`config.mk`:
```
export PLATFORM = asap7
export DESIGN_NAME = row_scanout_flat
export DESIGN_NICKNAME = d
export VERILOG_FILES = /design/src/rtl/row_scanout_if.sv /design/src/rtl/row_scanout.sv /design/src/flat_wrapper.sv
export SDC_FILE = /design/constraint.sdc
export NUM_CORES = 1
export LEC_CHECK = 0
export ABC_CLOCK_PERIOD_IN_PS = 663
export BUFFER_PORTS_ARGS = -buffer_cell BUFx2_ASAP7_75t_R
export CAP_MARGIN = 10
export CORE_MARGIN = 1
export CORE_UTILIZATION = 45
export CORNER = WC
export CTS_BUF_LIST = BUFx4_ASAP7_75t_R
export CTS_CLUSTER_SIZE = 30
export DETAILED_ROUTE_END_ITERATION = 6
export GPL_TIMING_DRIVEN = 0
export PLACE_DENSITY = 0.67
export SETUP_SLACK_MARGIN = 20.0
export SLEW_MARGIN = 20
export SYNTH_ARGS = -nofsm -noshare
export SYNTH_HDL_FRONTEND = slang
export SYNTH_SLANG_ARGS = --single-unit
```
`constraint.sdc`:
```
# times in ps, capacitances in fF
create_clock -name clk -period 663 [get_ports clk]
set_input_delay 165.75 -clock clk [delete_from_list [all_inputs] [get_ports clk]]
set_output_delay 165.75 -clock clk [all_outputs]
set_load 5 [all_outputs]
```
`src/rtl/row_scanout_if.sv`:
```
// row_scanout_if: row-buffer read port, bank handshake and VGA pins of the scanout block.
interface row_scanout_if;
  logic [8:0] address_read_row;
  logic [23:0] data_read_row;
  logic buf_sel;
  logic swap;
  logic [8:0] line_number;
  logic [7:0] vga_r, vga_g, vga_b;
  logic vga_hs, vga_vs, vga_de;
  modport master (
    output address_read_row, buf_sel, swap, line_number,
    output vga_r, vga_g, vga_b, vga_hs, vga_vs, vga_de,
    input data_read_row
  );
  modport slave (
    input address_read_row, buf_sel, swap, line_number,
    input vga_r, vga_g, vga_b, vga_hs, vga_vs, vga_de,
    output data_read_row
  );
endinterface

```
`src/rtl/row_scanout.sv`:
```
// row_scanout: VGA timing generator that scans out one row-buffer bank per line
// through a 2-clk pipeline and pulses swap before every active line.
module row_scanout #(
  parameter int H_ACTIVE = 640,
  parameter int H_FP = 16,
  parameter int H_SYNC = 96,
  parameter int H_BP = 48,
  parameter int V_ACTIVE = 480,
  parameter int V_FP = 10,
  parameter int V_SYNC = 2,
  parameter int V_BP = 33,
  parameter int ROW_WIDTH = 480,
  parameter logic [23:0] BORDER = 24'h000000
) (
  input logic clk,
  input logic rst_n,
  row_scanout_if.master bus
);
  localparam int H_TOTAL = H_ACTIVE + H_FP + H_SYNC + H_BP;
  localparam int V_TOTAL = V_ACTIVE + V_FP + V_SYNC + V_BP;
  logic [9:0] h_cnt, v_cnt, v_next;
  logic h_last, active, in_row, hs_raw, vs_raw;
  assign h_last = h_cnt == 10'(H_TOTAL - 1);
  assign v_next = v_cnt == 10'(V_TOTAL - 1) ? 10'd0 : v_cnt + 10'd1;
  // Swap fires on the last clock of the line preceding each active line.
  assign bus.swap = h_last && v_next < 10'(V_ACTIVE);
  assign bus.address_read_row = h_cnt < 10'(ROW_WIDTH) ? h_cnt[8:0] : 9'd0;
  always_ff @(posedge clk or negedge rst_n) begin
    if (!rst_n) begin
      h_cnt <= '0;
      v_cnt <= '0;
      bus.buf_sel <= 1'b0;
      bus.line_number <= '0;
      active <= 1'b0;
      in_row <= 1'b0;
      hs_raw <= 1'b1;
      vs_raw <= 1'b1;
      {bus.vga_r, bus.vga_g, bus.vga_b} <= '0;
      bus.vga_de <= 1'b0;
      bus.vga_hs <= 1'b1;
      bus.vga_vs <= 1'b1;
    end else begin
      h_cnt <= h_last ? 10'd0 : h_cnt + 10'd1;
      if (h_last) v_cnt <= v_next;
      bus.buf_sel <= bus.buf_sel ^ bus.swap;
      if (bus.swap) bus.line_number <= v_next[8:0];
      active <= h_cnt < 10'(H_ACTIVE) && v_cnt < 10'(V_ACTIVE);
      in_row <= h_cnt < 10'(ROW_WIDTH);
      hs_raw <= !(h_cnt >= 10'(H_ACTIVE + H_FP) && h_cnt < 10'(H_ACTIVE + H_FP + H_SYNC));
      vs_raw <= !(v_cnt >= 10'(V_ACTIVE + V_FP) && v_cnt < 10'(V_ACTIVE + V_FP + V_SYNC));
      {bus.vga_r, bus.vga_g, bus.vga_b} <= active ? (in_row ? bus.data_read_row : BORDER) : 24'h0;
      bus.vga_de <= active;
      bus.vga_hs <= hs_raw;
      bus.vga_vs <= vs_raw;
    end
  end
endmodule

```
`src/flat_wrapper.sv`:
```
// flat-port wrapper written by rule: the top's interface ports become plain ports
module row_scanout_flat 
#(
  parameter int H_ACTIVE = 640,
  parameter int H_FP = 16,
  parameter int H_SYNC = 96,
  parameter int H_BP = 48,
  parameter int V_ACTIVE = 480,
  parameter int V_FP = 10,
  parameter int V_SYNC = 2,
  parameter int V_BP = 33,
  parameter int ROW_WIDTH = 480,
  parameter logic [23:0] BORDER = 24'h000000
)
  (clk, rst_n, bus_address_read_row, bus_buf_sel, bus_swap, bus_line_number, bus_vga_r, bus_vga_g, bus_vga_b, bus_vga_hs, bus_vga_vs, bus_vga_de, bus_data_read_row);
  row_scanout_if bus_i ();
  input logic clk;
  input logic rst_n;
  output wire logic [$bits(bus_i.address_read_row)-1:0] bus_address_read_row;
  output wire logic [$bits(bus_i.buf_sel)-1:0] bus_buf_sel;
  output wire logic [$bits(bus_i.swap)-1:0] bus_swap;
  output wire logic [$bits(bus_i.line_number)-1:0] bus_line_number;
  output wire logic [$bits(bus_i.vga_r)-1:0] bus_vga_r;
  output wire logic [$bits(bus_i.vga_g)-1:0] bus_vga_g;
  output wire logic [$bits(bus_i.vga_b)-1:0] bus_vga_b;
  output wire logic [$bits(bus_i.vga_hs)-1:0] bus_vga_hs;
  output wire logic [$bits(bus_i.vga_vs)-1:0] bus_vga_vs;
  output wire logic [$bits(bus_i.vga_de)-1:0] bus_vga_de;
  input wire logic [$bits(bus_i.data_read_row)-1:0] bus_data_read_row;
  assign bus_address_read_row = bus_i.address_read_row;
  assign bus_buf_sel = bus_i.buf_sel;
  assign bus_swap = bus_i.swap;
  assign bus_line_number = bus_i.line_number;
  assign bus_vga_r = bus_i.vga_r;
  assign bus_vga_g = bus_i.vga_g;
  assign bus_vga_b = bus_i.vga_b;
  assign bus_vga_hs = bus_i.vga_hs;
  assign bus_vga_vs = bus_i.vga_vs;
  assign bus_vga_de = bus_i.vga_de;
  assign bus_i.data_read_row = bus_data_read_row;
  row_scanout #(.H_ACTIVE(H_ACTIVE), .H_FP(H_FP), .H_SYNC(H_SYNC), .H_BP(H_BP), .V_ACTIVE(V_ACTIVE), .V_FP(V_FP), .V_SYNC(V_SYNC), .V_BP(V_BP), .ROW_WIDTH(ROW_WIDTH), .BORDER(BORDER)) u_core (.clk(clk), .rst_n(rst_n), .bus(bus_i));
endmodule
```
# == Yosys cells after proc, flatten, opt, wreduce, memory -nomap -nowiden ==
# Cells that the tools add are included.
# totals
reg_bits,61
inputBits,26
out_inout_bits,47
elab_cells,38
# classes
n_addsub,2
order_cmp,8
eq_ne,2
n_mux,5
n_bitwise,1
n_reduce_logical,6
# op_table
op,n
2-to-1 mux 24 bit,2
"less-than comparator 10 x 9 -> 1 bit, second input constant",4
"adder 10 x 1 -> 10 bit, second input constant",2
"equality test 10 bit, second input constant",2
"less-than comparator 10 bit, second input constant",2
2-to-1 mux 10 bit,2
">= comparator 10 bit, second input constant",1
">= comparator 10 x 9 -> 1 bit, second input constant",1
2-to-1 mux 9 bit,1
logical AND 1 bit,4
zero test 1 bit,2
bitwise XOR 1 bit,1

# == Depth between registers and ports, before layout ==
# Gate-level depths: netlist of run 1.
# logic_depth
word_depth,5
depth_mapped,8
mapped_depth_nobuf,5

# == Least setup slack after synthesis of run 1 ==
# No wires, ideal clock.
# synth_path
kind,reg-to-output
start,register u_core.h_cnt[0]
end,output bus_swap
t_arrival_ps,468.1
t_required_ps,497.2
slack_ps,29.1
stages_incl_launch_ff,8
n_path_buf,2
cell_sequence,DFFASRHQNx1 -> OR5x1 -> BUFx6f -> OR5x1 -> BUFx6f -> AOI21x1 -> NAND2x1 -> INVx1
# synth_between
elab_chain_len,2
# synth_lines
element,line_no,rtl
from (decl),row_scanout.sv:21,"logic [9:0] h_cnt, v_cnt, v_next;"
from (signal assigned),row_scanout.sv:43,h_cnt <= h_last ? 10'd0 : h_cnt + 10'd1;
equality test 10 bit,row_scanout.sv:23,assign h_last = h_cnt == 10'(H_TOTAL - 1);
logical AND 1 bit,row_scanout.sv:26,assign bus.swap = h_last && v_next < 10'(V_ACTIVE);
to (decl),flat_wrapper.sv:21,output wire logic [$bits(bus_i.swap)-1:0] bus_swap;
# No other way between the ends.

# == Worst setup path after layout of run 1 ==
# layout_path
start,register u_core.h_cnt[3]
end,output bus_swap
# The elaborated chain is that of the path after synthesis.

==> results, run 1 <==
- Once routing completed, OpenROAD measured the worst setup slack at -5.62 ps.
- The final reports fail on negative setup slack.
- The endpoint identified for the worst register-to-register timing path is u_core.bus.buf_sel.
- The first global-routing pass estimated 1200 um of wire.
- The tree is rooted in a BUFx4.
- The total length of routed wires is 721 um.
- The area of all placed cells without fillers is 55.2 um2.
- Once placement finished, the instance area stood at 52.1 um2.
- The register area share after synthesis is 55.7%.
- The half-perimeter wire length after placement is 513 um.
- The number of hold-repair buffers added at the cts stage is 0.
- Dividing the detail-routed via count by the number of cells gives 5.44.
- Cells fill 61.1% of the core in the end.
- Cells with a size suffix above 1 make up 44.2% of the layout.
- In this run the critical register-to-register path is launched from u_core.h_cnt[3].
- In this run the worst hold path is classified as register to register.
- For this block, the initial DRC count from the detailed router was 52.
- The top-area cell type share of the netlist area is 55.7%.
- The number of ports placed on the die boundary is 73.
- The count of nets after finishing is 459.
- Setup violations remaining at the end of the flow were counted as 1.
- The first detailed-routing pass took 4 iterations.
- The worst endpoint data arrival time is 503 ps.
- The number of synthesized register bits is 61.
- After synthesis, the cell types taking the most area are DFFASRHQNx1 (56%), AND2x2 (5.9%), INVx1 (5.3%).
- By count the netlist is led by DFFASRHQNx1 (61), INVx1 (50), AND2x2 (28).
- Setup repair after global routing could not meet its margin everywhere.
- In the synthesized netlist the dominant register cell turns out to be DFFASRHQNx1.
- After technology mapping, the gate count stands at 266.
- The hold path startpoint is u_core.hs_raw.
- The largest total area in the synthesized netlist belongs to DFFASRHQNx1.
- For this run, the number of Yosys warnings is 1.
- Dividing the detail-routed wire length by the instance count gives 1.42 um.
- The number of rows created at floorplan is 35.
- At the end of routability-driven placement, the weighted congestion stood at 0.501.
- For this run, asynchronously set or reset flops after synthesis account for 100%.
- TritonCTS built the clock tree.
- The power density over the cells is 2310 nW/um2.
- In the routed design, unresolved DRC markers number 0.
- The sort of element at the start of the critical path is a register.
- Measured in cells, the most critical reg-to-reg path has a length of 8.
- The routed design could run at a clock period as short as 669 ps.
- The port buffer count is 72.
- The setup slack of the worst register-to-register path is 134 ps.
- The global router's overall resource usage is 6.84%.
- The later pin in the worst-skew pair is clocked with a latency of 88 ps.
- The count of unique library cells instantiated by Yosys is 28.
- The transition time at the pin with the least slew margin is 101 ps.
- After clock tree synthesis, the clock-pin slew on the worst setup and hold paths is 30 ps.
- The area growth from synthesis to layout is 32.9%.
- The max capacitance violation total is 0.
- The total clock sinks is 61.
- The pre-CTS setup slack is -9.40 ps.
- In this run the vertical extent of the chip is 11.6 um.
- The worst-case clock buffer depth is 2.
- The maximum number of pins on one net before global-route repair is 29.
- The leakage power total is 650 nW.
- The filler cell count in the final layout is 509.
- Summing over every cut layer, the via total after detailed routing is 2756.
- The run finished, with violations left.
- The share of the clock period used by the worst path is 101%.
- Along the worst hold path, the cell count comes to 1.
- Among all cell types in the netlist, the one instantiated most often is DFFASRHQNx1.
- The chip width is 11.6 um.
- The data required time at the worst endpoint is 497 ps.
- Headroom to the max-slew limit came out at 68.5%.
- The floorplan step defined a core boundary enclosing 90.3 um2.
- The detail route stage leaves a number of antenna-violating nets equal to 0.
- In this run the worst path has a maximum fanout of 2.
- The number of global-route vias before repair is 2647.
- The final-report hold violation count is 0.
- The leftover overflow at the end of global routing is 0.
- The category of the worst setup path capture point is an output pin.
- The cell area that synthesis handed to floorplanning was 41.5 um2.
- The H-tree was split into 3 levels.
- Averaged over all synthesized cells, the footprint is 0.156 um2.
- The repair_antennas step left the layout with diodes totalling 0.
- The path with the worst hold slack has its endpoint at u_core.bus.vga_hs.
- The maximum vdd drop is 1190 uV.
- Derived from the worst setup path, the maximum achievable clock frequency is 1.50 GHz.
- The final number of max-transition violations came to 0.
- The final setup skew is 5.91 ps.
- Clock tree synthesis inserted a total of 9 buffers.
- The critical path start-end classification is register to output pin.
- The floorplan die area is 135 um2.
- For this configuration, the core starts out at a cell density of 46.0%.
==> where the power goes <==
group / switching (mW) / internal, mW
sequential: 0.000467 / 0.0605
clock: 0.0302 / 0.0214
combinational: 0.00858 / 0.00561
==> layout make-up <==
cell class,instances,area (um2),share of cell area [%]
inverters,50,2.19,3.96
clock inverters,6,0.394,0.714
well taps,70,2.04,3.70
repair buffers,96,7.61,13.8
multi-input cells,139,14.4,26.1
tie cells,61,2.67,4.84
plain buffers,15,1.81,3.28
clock buffers,9,0.919,1.66
flip-flops and latches,61,23.1,41.9
==> how the worst max path moves through the flow <==
stage,startpoint,endpoint,slack (ps),cells after the start
after floorplan,u_core.h_cnt[0],bus_swap,29,7
after global placement,u_core.h_cnt[0],bus_swap,-9,8
after detailed placement,u_core.h_cnt[1],bus_swap,-9,8
after CTS,u_core.h_cnt[0],bus_swap,-1,8
after global routing,u_core.h_cnt[3],bus_swap,-25,8
final,u_core.h_cnt[3],bus_swap,-6,8
==> cell usage in the layout, fill, tap and decap left out, types with 3 or more instances in the layout <==
| master | count |
|---|---|
| BUFx4 | 10 |
| NAND2x1 | 11 |
| DFFASRHQNx1 | 61 |
| AOI21x1 | 4 |
| AO21x1 | 10 |
| INVx1 | 50 |
| OR5x1 | 4 |
| OR2x2 | 3 |
| NOR3x1 | 3 |
| OAI21x1 | 4 |
| BUFx6f | 10 |
| BUFx2 | 93 |
| TIEHIx1 | 61 |
| XNOR2x2 | 5 |
| INVx2 | 4 |
| AND2x2 | 28 |
| NOR2x1 | 15 |
| OR3x1 | 9 |
| BUFx3 | 5 |
| OA21x2 | 16 |
| XOR2x2 | 9 |
| AND3x1 | 8 |
==> kinds of logic (layout without fill, tap and decap cells) <==
group,Yosys count,after routing,synth area share [%]
simple gates,90,90,20.3
buf+inv,65,176,9.62
compound gates,35,35,8.85
flops,61,61,55.7
other cells,1,61,0.105
xor+xnor,14,14,5.41
==> registers in the layout, indices dropped and copies added (netlist names), 8 cells and up <==
signal	cells
u_core.h_cnt	10
u_core.v_cnt	10
u_core.bus.line_number	9
u_core.bus.vga_b	8
u_core.bus.vga_g	8
u_core.bus.vga_r	8
==> critical path, cell delays in order, from the launching register on <==
cell and delay, ps:
DFFASRHQNx1 97, OR5x1 83, BUFx6f 32, OR5x1 75
BUFx6f 32, AOI21x1 29, NAND2x2 19, INVx1 13
BUFx3 34
==> metal layers <==
metal  vias to the layer above  wire length (um)  track usage [%]
M1                        1089                 -                -
M2                        1484               259             13.8
M3                         130               361             14.2
M4                          51                56             2.01
M5                           2                43             3.70
M6                           0                 0                0
M7                           -                 0                0
==> per-stage QoR <==
step / TNS [ps] / std cells / hold slack (ps) / power [mW]
2_1_floorplan: 0 / 326 / 67.2 / 0.0706
3_3_place_gp: -8.56 / 468 / 67.3 / 0.0763
3_5_place_dp: -9.40 / 470 / 67.9 / 0.0774
4_1_cts: -1.41 / 502 / 67.6 / 0.128
5_1_grt: -24.6 / 507 / 70.8 / 0.131
6_report: -5.62 / 507 / 67.3 / 0.127
==> timing repair <==
action                     in CTS  in global routing
setup endpoints to repair       1                  9
pin swaps                       2                  1
setup buffers                  17                  5
resized for setup               2                  0
Power figures use the tool's default switching activity.
==> run 2: changes to the inputs <==
ABC_CLOCK_PERIOD_IN_PS = 710   (was 663)
CELL_PAD_IN_SITES_DETAIL_PLACEMENT = 0   (was not set)
CELL_PAD_IN_SITES_GLOBAL_PLACEMENT = 2   (was not set)
CORE_UTILIZATION = 38   (was 45)
PLACE_DENSITY = 0.82   (was 0.67)
clock period = 710 ps   (was 663 ps; I/O delays follow)
==> results, run 2 (synthesized netlist as in run 1, its figures left out) <==
- The number of cells on the worst hold path is 1 (unchanged).
- The TritonCTS clock tree is done.
- The number of non-filler instances in the completed layout is 509 (+0.39%).
- The floorplan die area was 155 um2 (+15%).
- The worst-case clock buffer depth is 2 (unchanged).
- The global-route wire length before repair came to 1200 um (-0.25%).
- STA classifies the critical path endpoint as an output pin.
- STA classifies the critical path startpoint as a register.
- The total length of routed wires came to 710 um (-1.5%).
- The final weighted congestion in routability-driven placement was 0.484 (-3.2%).
- The max capacitance violation total is 0 (unchanged).
- The run finished with clean final reports.
- The number of H-tree branching levels is 3 (unchanged).
- The total setup violations reported at the end of the flow is 0 (-1).
- The total buffers and inverters traversed by the critical path is 5 (+1).
- The top cell types in the final layout, fill and taps aside, are BUFx2 (90), DFFASRHQNx1 (61), TIEHIx1 (61).
- The largest registers in the layout are u_core.h_cnt x10, u_core.v_cnt x10, u_core.bus.line_number x9.
- The tree is rooted in a BUFx4.
- The share of the core filled with cells in the final layout is 51.6% (-9.5 points).
- The total cell area at the placement stage came to 52.3 um2 (+0.34%).
- The logic depth of the worst register-to-register path came to 8 (unchanged).
- The final-report hold violation count was 0 (unchanged).
- The area growth from synthesis to layout was 32.8% (about the same).
- The final setup skew is 5.43 ps (-0.477 ps).
- The clock-pin slew on the worst setup and hold paths was 30 ps (about the same).
- The critical path start-end classification is register to output pin.
- The power density over the cells was 2210 nW/um2 (-4.4%).
- The post-placement cell count was 476 (+1.3%).
- The transition time at the pin with the least slew margin is 173 ps (+72.4 ps).
- The least setup slack across all paths after layout is 36.8 ps (+42.4 ps).
- On the critical path, the stage with the largest delay is an instance of DFFASRHQNx1.
- The core area came to 107 um2 (+18%).
- The initial standard-cell utilization of the core is 38.8% (-7.1 points).
- The count of nets after finishing is 455 (-0.87%).
- The hold path startpoint is u_core.vs_raw.
- The launch point of the critical path is u_core.v_cnt[0].
- The final antenna diode count is 0 (unchanged).
- The clock period could shrink to 673 ps.
- The final number of max-transition violations is 0 (unchanged).
- The detailed router's first-iteration violation count is 52 (unchanged).
- The summed negative setup slack over all endpoints was 0 ps (+5.62 ps).
- The logic depth of the worst path, buffers included is 9 (+1).
- The maximum vdd drop came to 1090 uV (-8.2%).
- Counting stages on the worst path, the most repeated cell is BUFx6f.
- The global router's overall resource usage came to 6.08% (-0.75 points).
- The routed length per instance is 1.39 um (-1.9%).
- Timing would allow up to 1.49 GHz.
- The data required time at the worst endpoint is 533 ps (+35 ps).
- The worst stage delay on the critical path was 95 ps (-2 ps).
- The port buffer count is 72 (unchanged).
- The worst endpoint data arrival time is 496 ps (-7 ps).
- The per-cell via count in the routed design is 5.29 (-2.7%).
- The total clock sinks is 61 (unchanged).
- The number of optimization iterations in the first detailed-route pass is 3 (-1).
- After layout, the worst path uses 94.8% of the clock period.
- The number of buffers created by CTS is 9 (unchanged).
- The chip width is 12.5 um (+7.3%).
- The area of all placed cells without fillers is 55.1 um2 (about the same).
- The source of the worst register-to-register timing path is u_core.h_cnt[3].
- The remaining antenna violation count was 0 (unchanged).
- Traced cell by cell, the critical path runs through BUFx6f, OR5x1, BUFx6f, OA21x2, AO211x2, BUFx6f, NAND2x2, INVx2, BUFx6f.
- The cell family contributing the most delay on the critical path is buffers and inverters.
- The library cell used most frequently in the layout, excluding fill and tap cells, is BUFx2.
- The half-perimeter wire length after placement is 512 um (-0.25%).
- The normalized max-slew margin is 45.9% (-23 points).
- The leakage power total is 643 nW (-1.0%).
- The total number of vias is 2691 (-2.4%).
- Setup repair after global routing left no endpoint under its margin.
- The leftover overflow at the end of global routing came to 0 (unchanged).
- The maximum number of pins on one net before global-route repair was 33 (+14%).
- The source-to-sink clock delay at the later pin of the worst-skew pair is 88 ps (about the same).
- The number of global-route vias before repair was 2666 (+0.72%).
- The share of layout cells above drive strength 1 is 43.9% (-0.28 points).
- The DRC violation count after routing is 0 (unchanged).
- The pre-CTS setup slack is 23.3 ps (+32.7 ps).
- The number of ports placed on the die boundary came to 73 (unchanged).
- The number of rows created at floorplan came to 38 (+8.6%).
- The die boundary height is 12.5 um (+7.3%).
- The worst-path maximum fanout is 7 (+5).
- In this run the worst hold path is classified as register to register.
## run 2: final timing paths
path,to,slack [ps]
setup / recovery,bus_swap,37
hold / removal,u_core.bus.vga_vs,63
setup reg to reg,u_core.bus.buf_sel,189
hold reg to reg,u_core.bus.vga_vs,63
max in group asynchronous,u_core.bus.vga_vs,542
min in group asynchronous,u_core.bus.vga_g[2],85
## run 2: per-layer routing
| metal | routed length, um | global-route usage (%) |
|---|---|---|
| M2 | 264 | 13.0 |
| M4 | 62 | 2.24 |
| M5 | 58 | 3.65 |
| M3 | 324 | 11.3 |
| M7 | 0 | 0 |
| M6 | 0 | 0 |
## run 2: cell type report
| class | instances | area, um2 |
|---|---|---|
| multi-input combinational | 139 | 14.4 |
| sequential | 61 | 23.1 |
| tap | 76 | 2.22 |
| tie | 61 | 2.67 |
| clock inverter | 3 | 0.175 |
| clock buffer | 12 | 1.22 |
| timing repair buffer | 92 | 7.30 |
| fill | 627 | 51.8 |
| inverter | 50 | 2.20 |
| buffer | 15 | 1.81 |
## run 2: power breakdown
part	leakage [nW]	switching, mW	internal, mW
combinational	482	0.00799	0.00524
clock	21.9	0.0264	0.0244
sequential	140	0.000418	0.0565
total	643	0.0348	0.0862
## run 2: through the flow
step	hold WS (ps)	total power, mW
global route	65.8	0.126
finish	63.1	0.122
CTS	63.2	0.123
floorplan	67.2	0.0660
detailed placement	68.1	0.0723
global placement	68.0	0.0713
## run 2: timing repair
action	in CTS	in global routing
setup buffers	13	5
hold buffers	0	0
gates cloned	0	0
pin swaps	1	3
endpoints found under the setup margin	1	1
gates resized for setup	2	3
==> run 3: changes to the inputs <==
CORE_ASPECT_RATIO = 2   (was not set)
CTS_CLUSTER_SIZE = 25   (was 30)
GPL_ROUTABILITY_DRIVEN = 0   (was not set)
==> results, run 3 (synthesized netlist as in run 1, its figures left out) <==
- The flow ran to the end, and the final reports show no timing, DRC or antenna violations.
- The global router's overall resource usage is 6.52% (+0.43 points).
- The clock-pin slew on the worst setup and hold paths is 30 ps (about the same).
- The total power draw is 118 uW (-2.7%).
- The category of the worst setup path capture point is an output pin.
- The number of rows created at floorplan is 54 (+42%).
- The filler cell count in the final layout was 627 (unchanged).
- The number of H-tree branching levels is 3 (unchanged).
- The global-route wire length before repair is 1280 um (+7.0%).
- TritonCTS built the clock tree.
- The number of buffers created by CTS is 9 (unchanged).
- The final number of max-transition violations is 0 (unchanged).
- The total clock sinks is 61 (unchanged).
- The tightest min-delay check is of the register to register type.
- The total setup violations reported at the end of the flow was 0 (unchanged).
- The core area is 107 um2 (+0.14%).
- The number of ports placed on the die boundary is 73 (unchanged).
- Setup repair after global routing could not meet its margin everywhere.
- The clock period minus worst slack came to 682 ps (+9.01 ps).
- The area growth from synthesis to layout is 34.9%.
- The library cell used most frequently in the layout, excluding fill and tap cells, is BUFx2.
- The leftover overflow at the end of global routing came to 0 (unchanged).
- The number of optimization iterations in the first detailed-route pass came to 2 (-1).
- The worst setup path is of the register to output pin kind.
- The total length of routed wires came to 788 um (+11%).
- The remaining antenna violation count came to 0 (unchanged).
- The max capacitance violation total is 0 (unchanged).
- The routed length per instance is 1.45 um (+4.0%).
- The summed negative setup slack over all endpoints is 0 ps (unchanged).
- The share of the clock period used by the worst path is 96.1% (+1.3 points).
- The power density over the cells is 2110 nW/um2 (-4.2%).
- The final antenna diode count is 0 (unchanged).
- The DRC violation count after routing is 0 (unchanged).
- The detailed router's first-iteration violation count came to 27 (-48%).
- The per-cell via count in the routed design was 4.95 (-6.4%).
- The source-to-sink clock delay at the later pin of the worst-skew pair came to 89 ps (about the same).
- The number of hold-repair buffers added at the cts stage is 0 (unchanged).
- The normalized max-slew margin is 46.2% (+0.30 points).
- The die boundary height is 16.8 um (+35%).
- The share of layout cells above drive strength 1 is 43.9% (about the same).
- The number of global-route vias before repair is 2712 (+1.7%).
- The maximum number of pins on one net before global-route repair was 32 (-3.0%).
- The worst-path maximum fanout is 3 (-4).
- The worst-case clock buffer depth came to 2 (unchanged).
- The chip width is 9.39 um (-25%).
- The data required time at the worst endpoint came to 533 ps (about the same).
- The count of nets after finishing came to 457 (+0.44%).
- The initial standard-cell utilization of the core was 38.8% (-0.053 points).
- The largest registers in the layout are u_core.h_cnt x10, u_core.v_cnt x10, u_core.bus.line_number x9.
- The final-layout worst hold slack came to 64.6 ps (+1.56 ps).
- The final-report hold violation count came to 0 (unchanged).
- The leakage power total came to 640 nW (-0.57%).
- The total number of vias is 2688 (-0.11%).
- The worst endpoint data arrival time is 505 ps (+9 ps).
- The maximum clock frequency is 1.47 GHz (-1.3%).
- The share of the core filled with cells in the final layout is 52.3% (+0.73 points).
- The port buffer count is 72 (unchanged).
- Leaving out fill and tap cells, the most frequent cells in the layout are BUFx2 (92), DFFASRHQNx1 (61), TIEHIx1 (61).
- The floorplan die area is 158 um2 (+1.6%).
- The transition time at the pin with the least slew margin came to 172 ps (-0.974 ps).
- The cell sitting at the root of the clock tree is a BUFx4.
- The maximum vdd drop came to 754 uV (-31%).
- The final setup skew is 6.02 ps (+0.584 ps).
- The sort of element at the start of the critical path is a register.
- The half-perimeter wire length after placement was 601 um (+17%).
==> run 3: cell types whose count changed in the layout (fill, tap and decap cells not counted), sizes merged <==
cell and change:
BUF -1, INV +3
==> run 3: per-stage QoR <==
step,worst slack [ps],area (um2),instances
after floorplan,64.4,44.1,326
after global placement,9.16,52.5,506
after detailed placement,12.7,53.2,508
after CTS,21.1,55.6,538
after global routing,9.33,56.0,543
final,27.8,56.0,543
==> run 3: power breakdown <==
group | total [mW] | switching (mW) | internal (mW)
combinational | 0.0137 | 0.00811 | 0.00515
sequential | 0.0571 | 0.000428 | 0.0565
clock | 0.0475 | 0.0275 | 0.0199
==> run 3: worst paths after layout <==
check / endpoint / startpoint / slack [ps] / cells past startpoint
worst min register to register: u_core.bus.vga_vs / u_core.vs_raw / 65 / 1
worst max register to register: u_core.bus.buf_sel / u_core.h_cnt[0] / 182 / 8
worst min-delay path: u_core.bus.vga_vs / u_core.vs_raw / 65 / 1
min in group asynchronous: u_core.bus.vga_b[1] / rst_n / 92 / 1
max in group asynchronous: u_core.bus.vga_vs / rst_n / 485 / 3
worst max-delay path: bus_swap / u_core.h_cnt[0] / 28 / 8
==> run 3: routing by layer <==
metal	track usage, %	wire, um
M2	11.1	240
M3	14.9	445
M4	2.32	61
M5	3.16	40
M6	0	0
M7	0	0
==> run 3: what timing repair did <==
item | 4_1_cts | 5_1_grt
gates resized for setup | 2 | 0
pin swaps | 1 | 3
setup buffers | 15 | 5
setup endpoints to repair | 1 | 1
==> run 3: worst max-delay path, stage by stage, from the launching register on <==
cell and delay (ps):
DFFASRHQNx1 99, OR5x1 81, BUFx6f 31, OR5x1 68
BUFx6f 33, AOI21x1 30, NAND2x2 22, INVx1 16
BUFx3 35
==> run 3: final cells by class <==
type	count	area, um2	share of cell area (%)
tie	61	2.67	4.76
buffer	15	1.81	3.23
clock buffer	9	0.919	1.64
multi-input combinational	139	14.4	25.7
timing repair buffer	94	7.33	13.1
inverter	50	2.19	3.91
sequential	61	23.1	41.3
tap	108	3.15	5.62
clock inverter	6	0.394	0.703
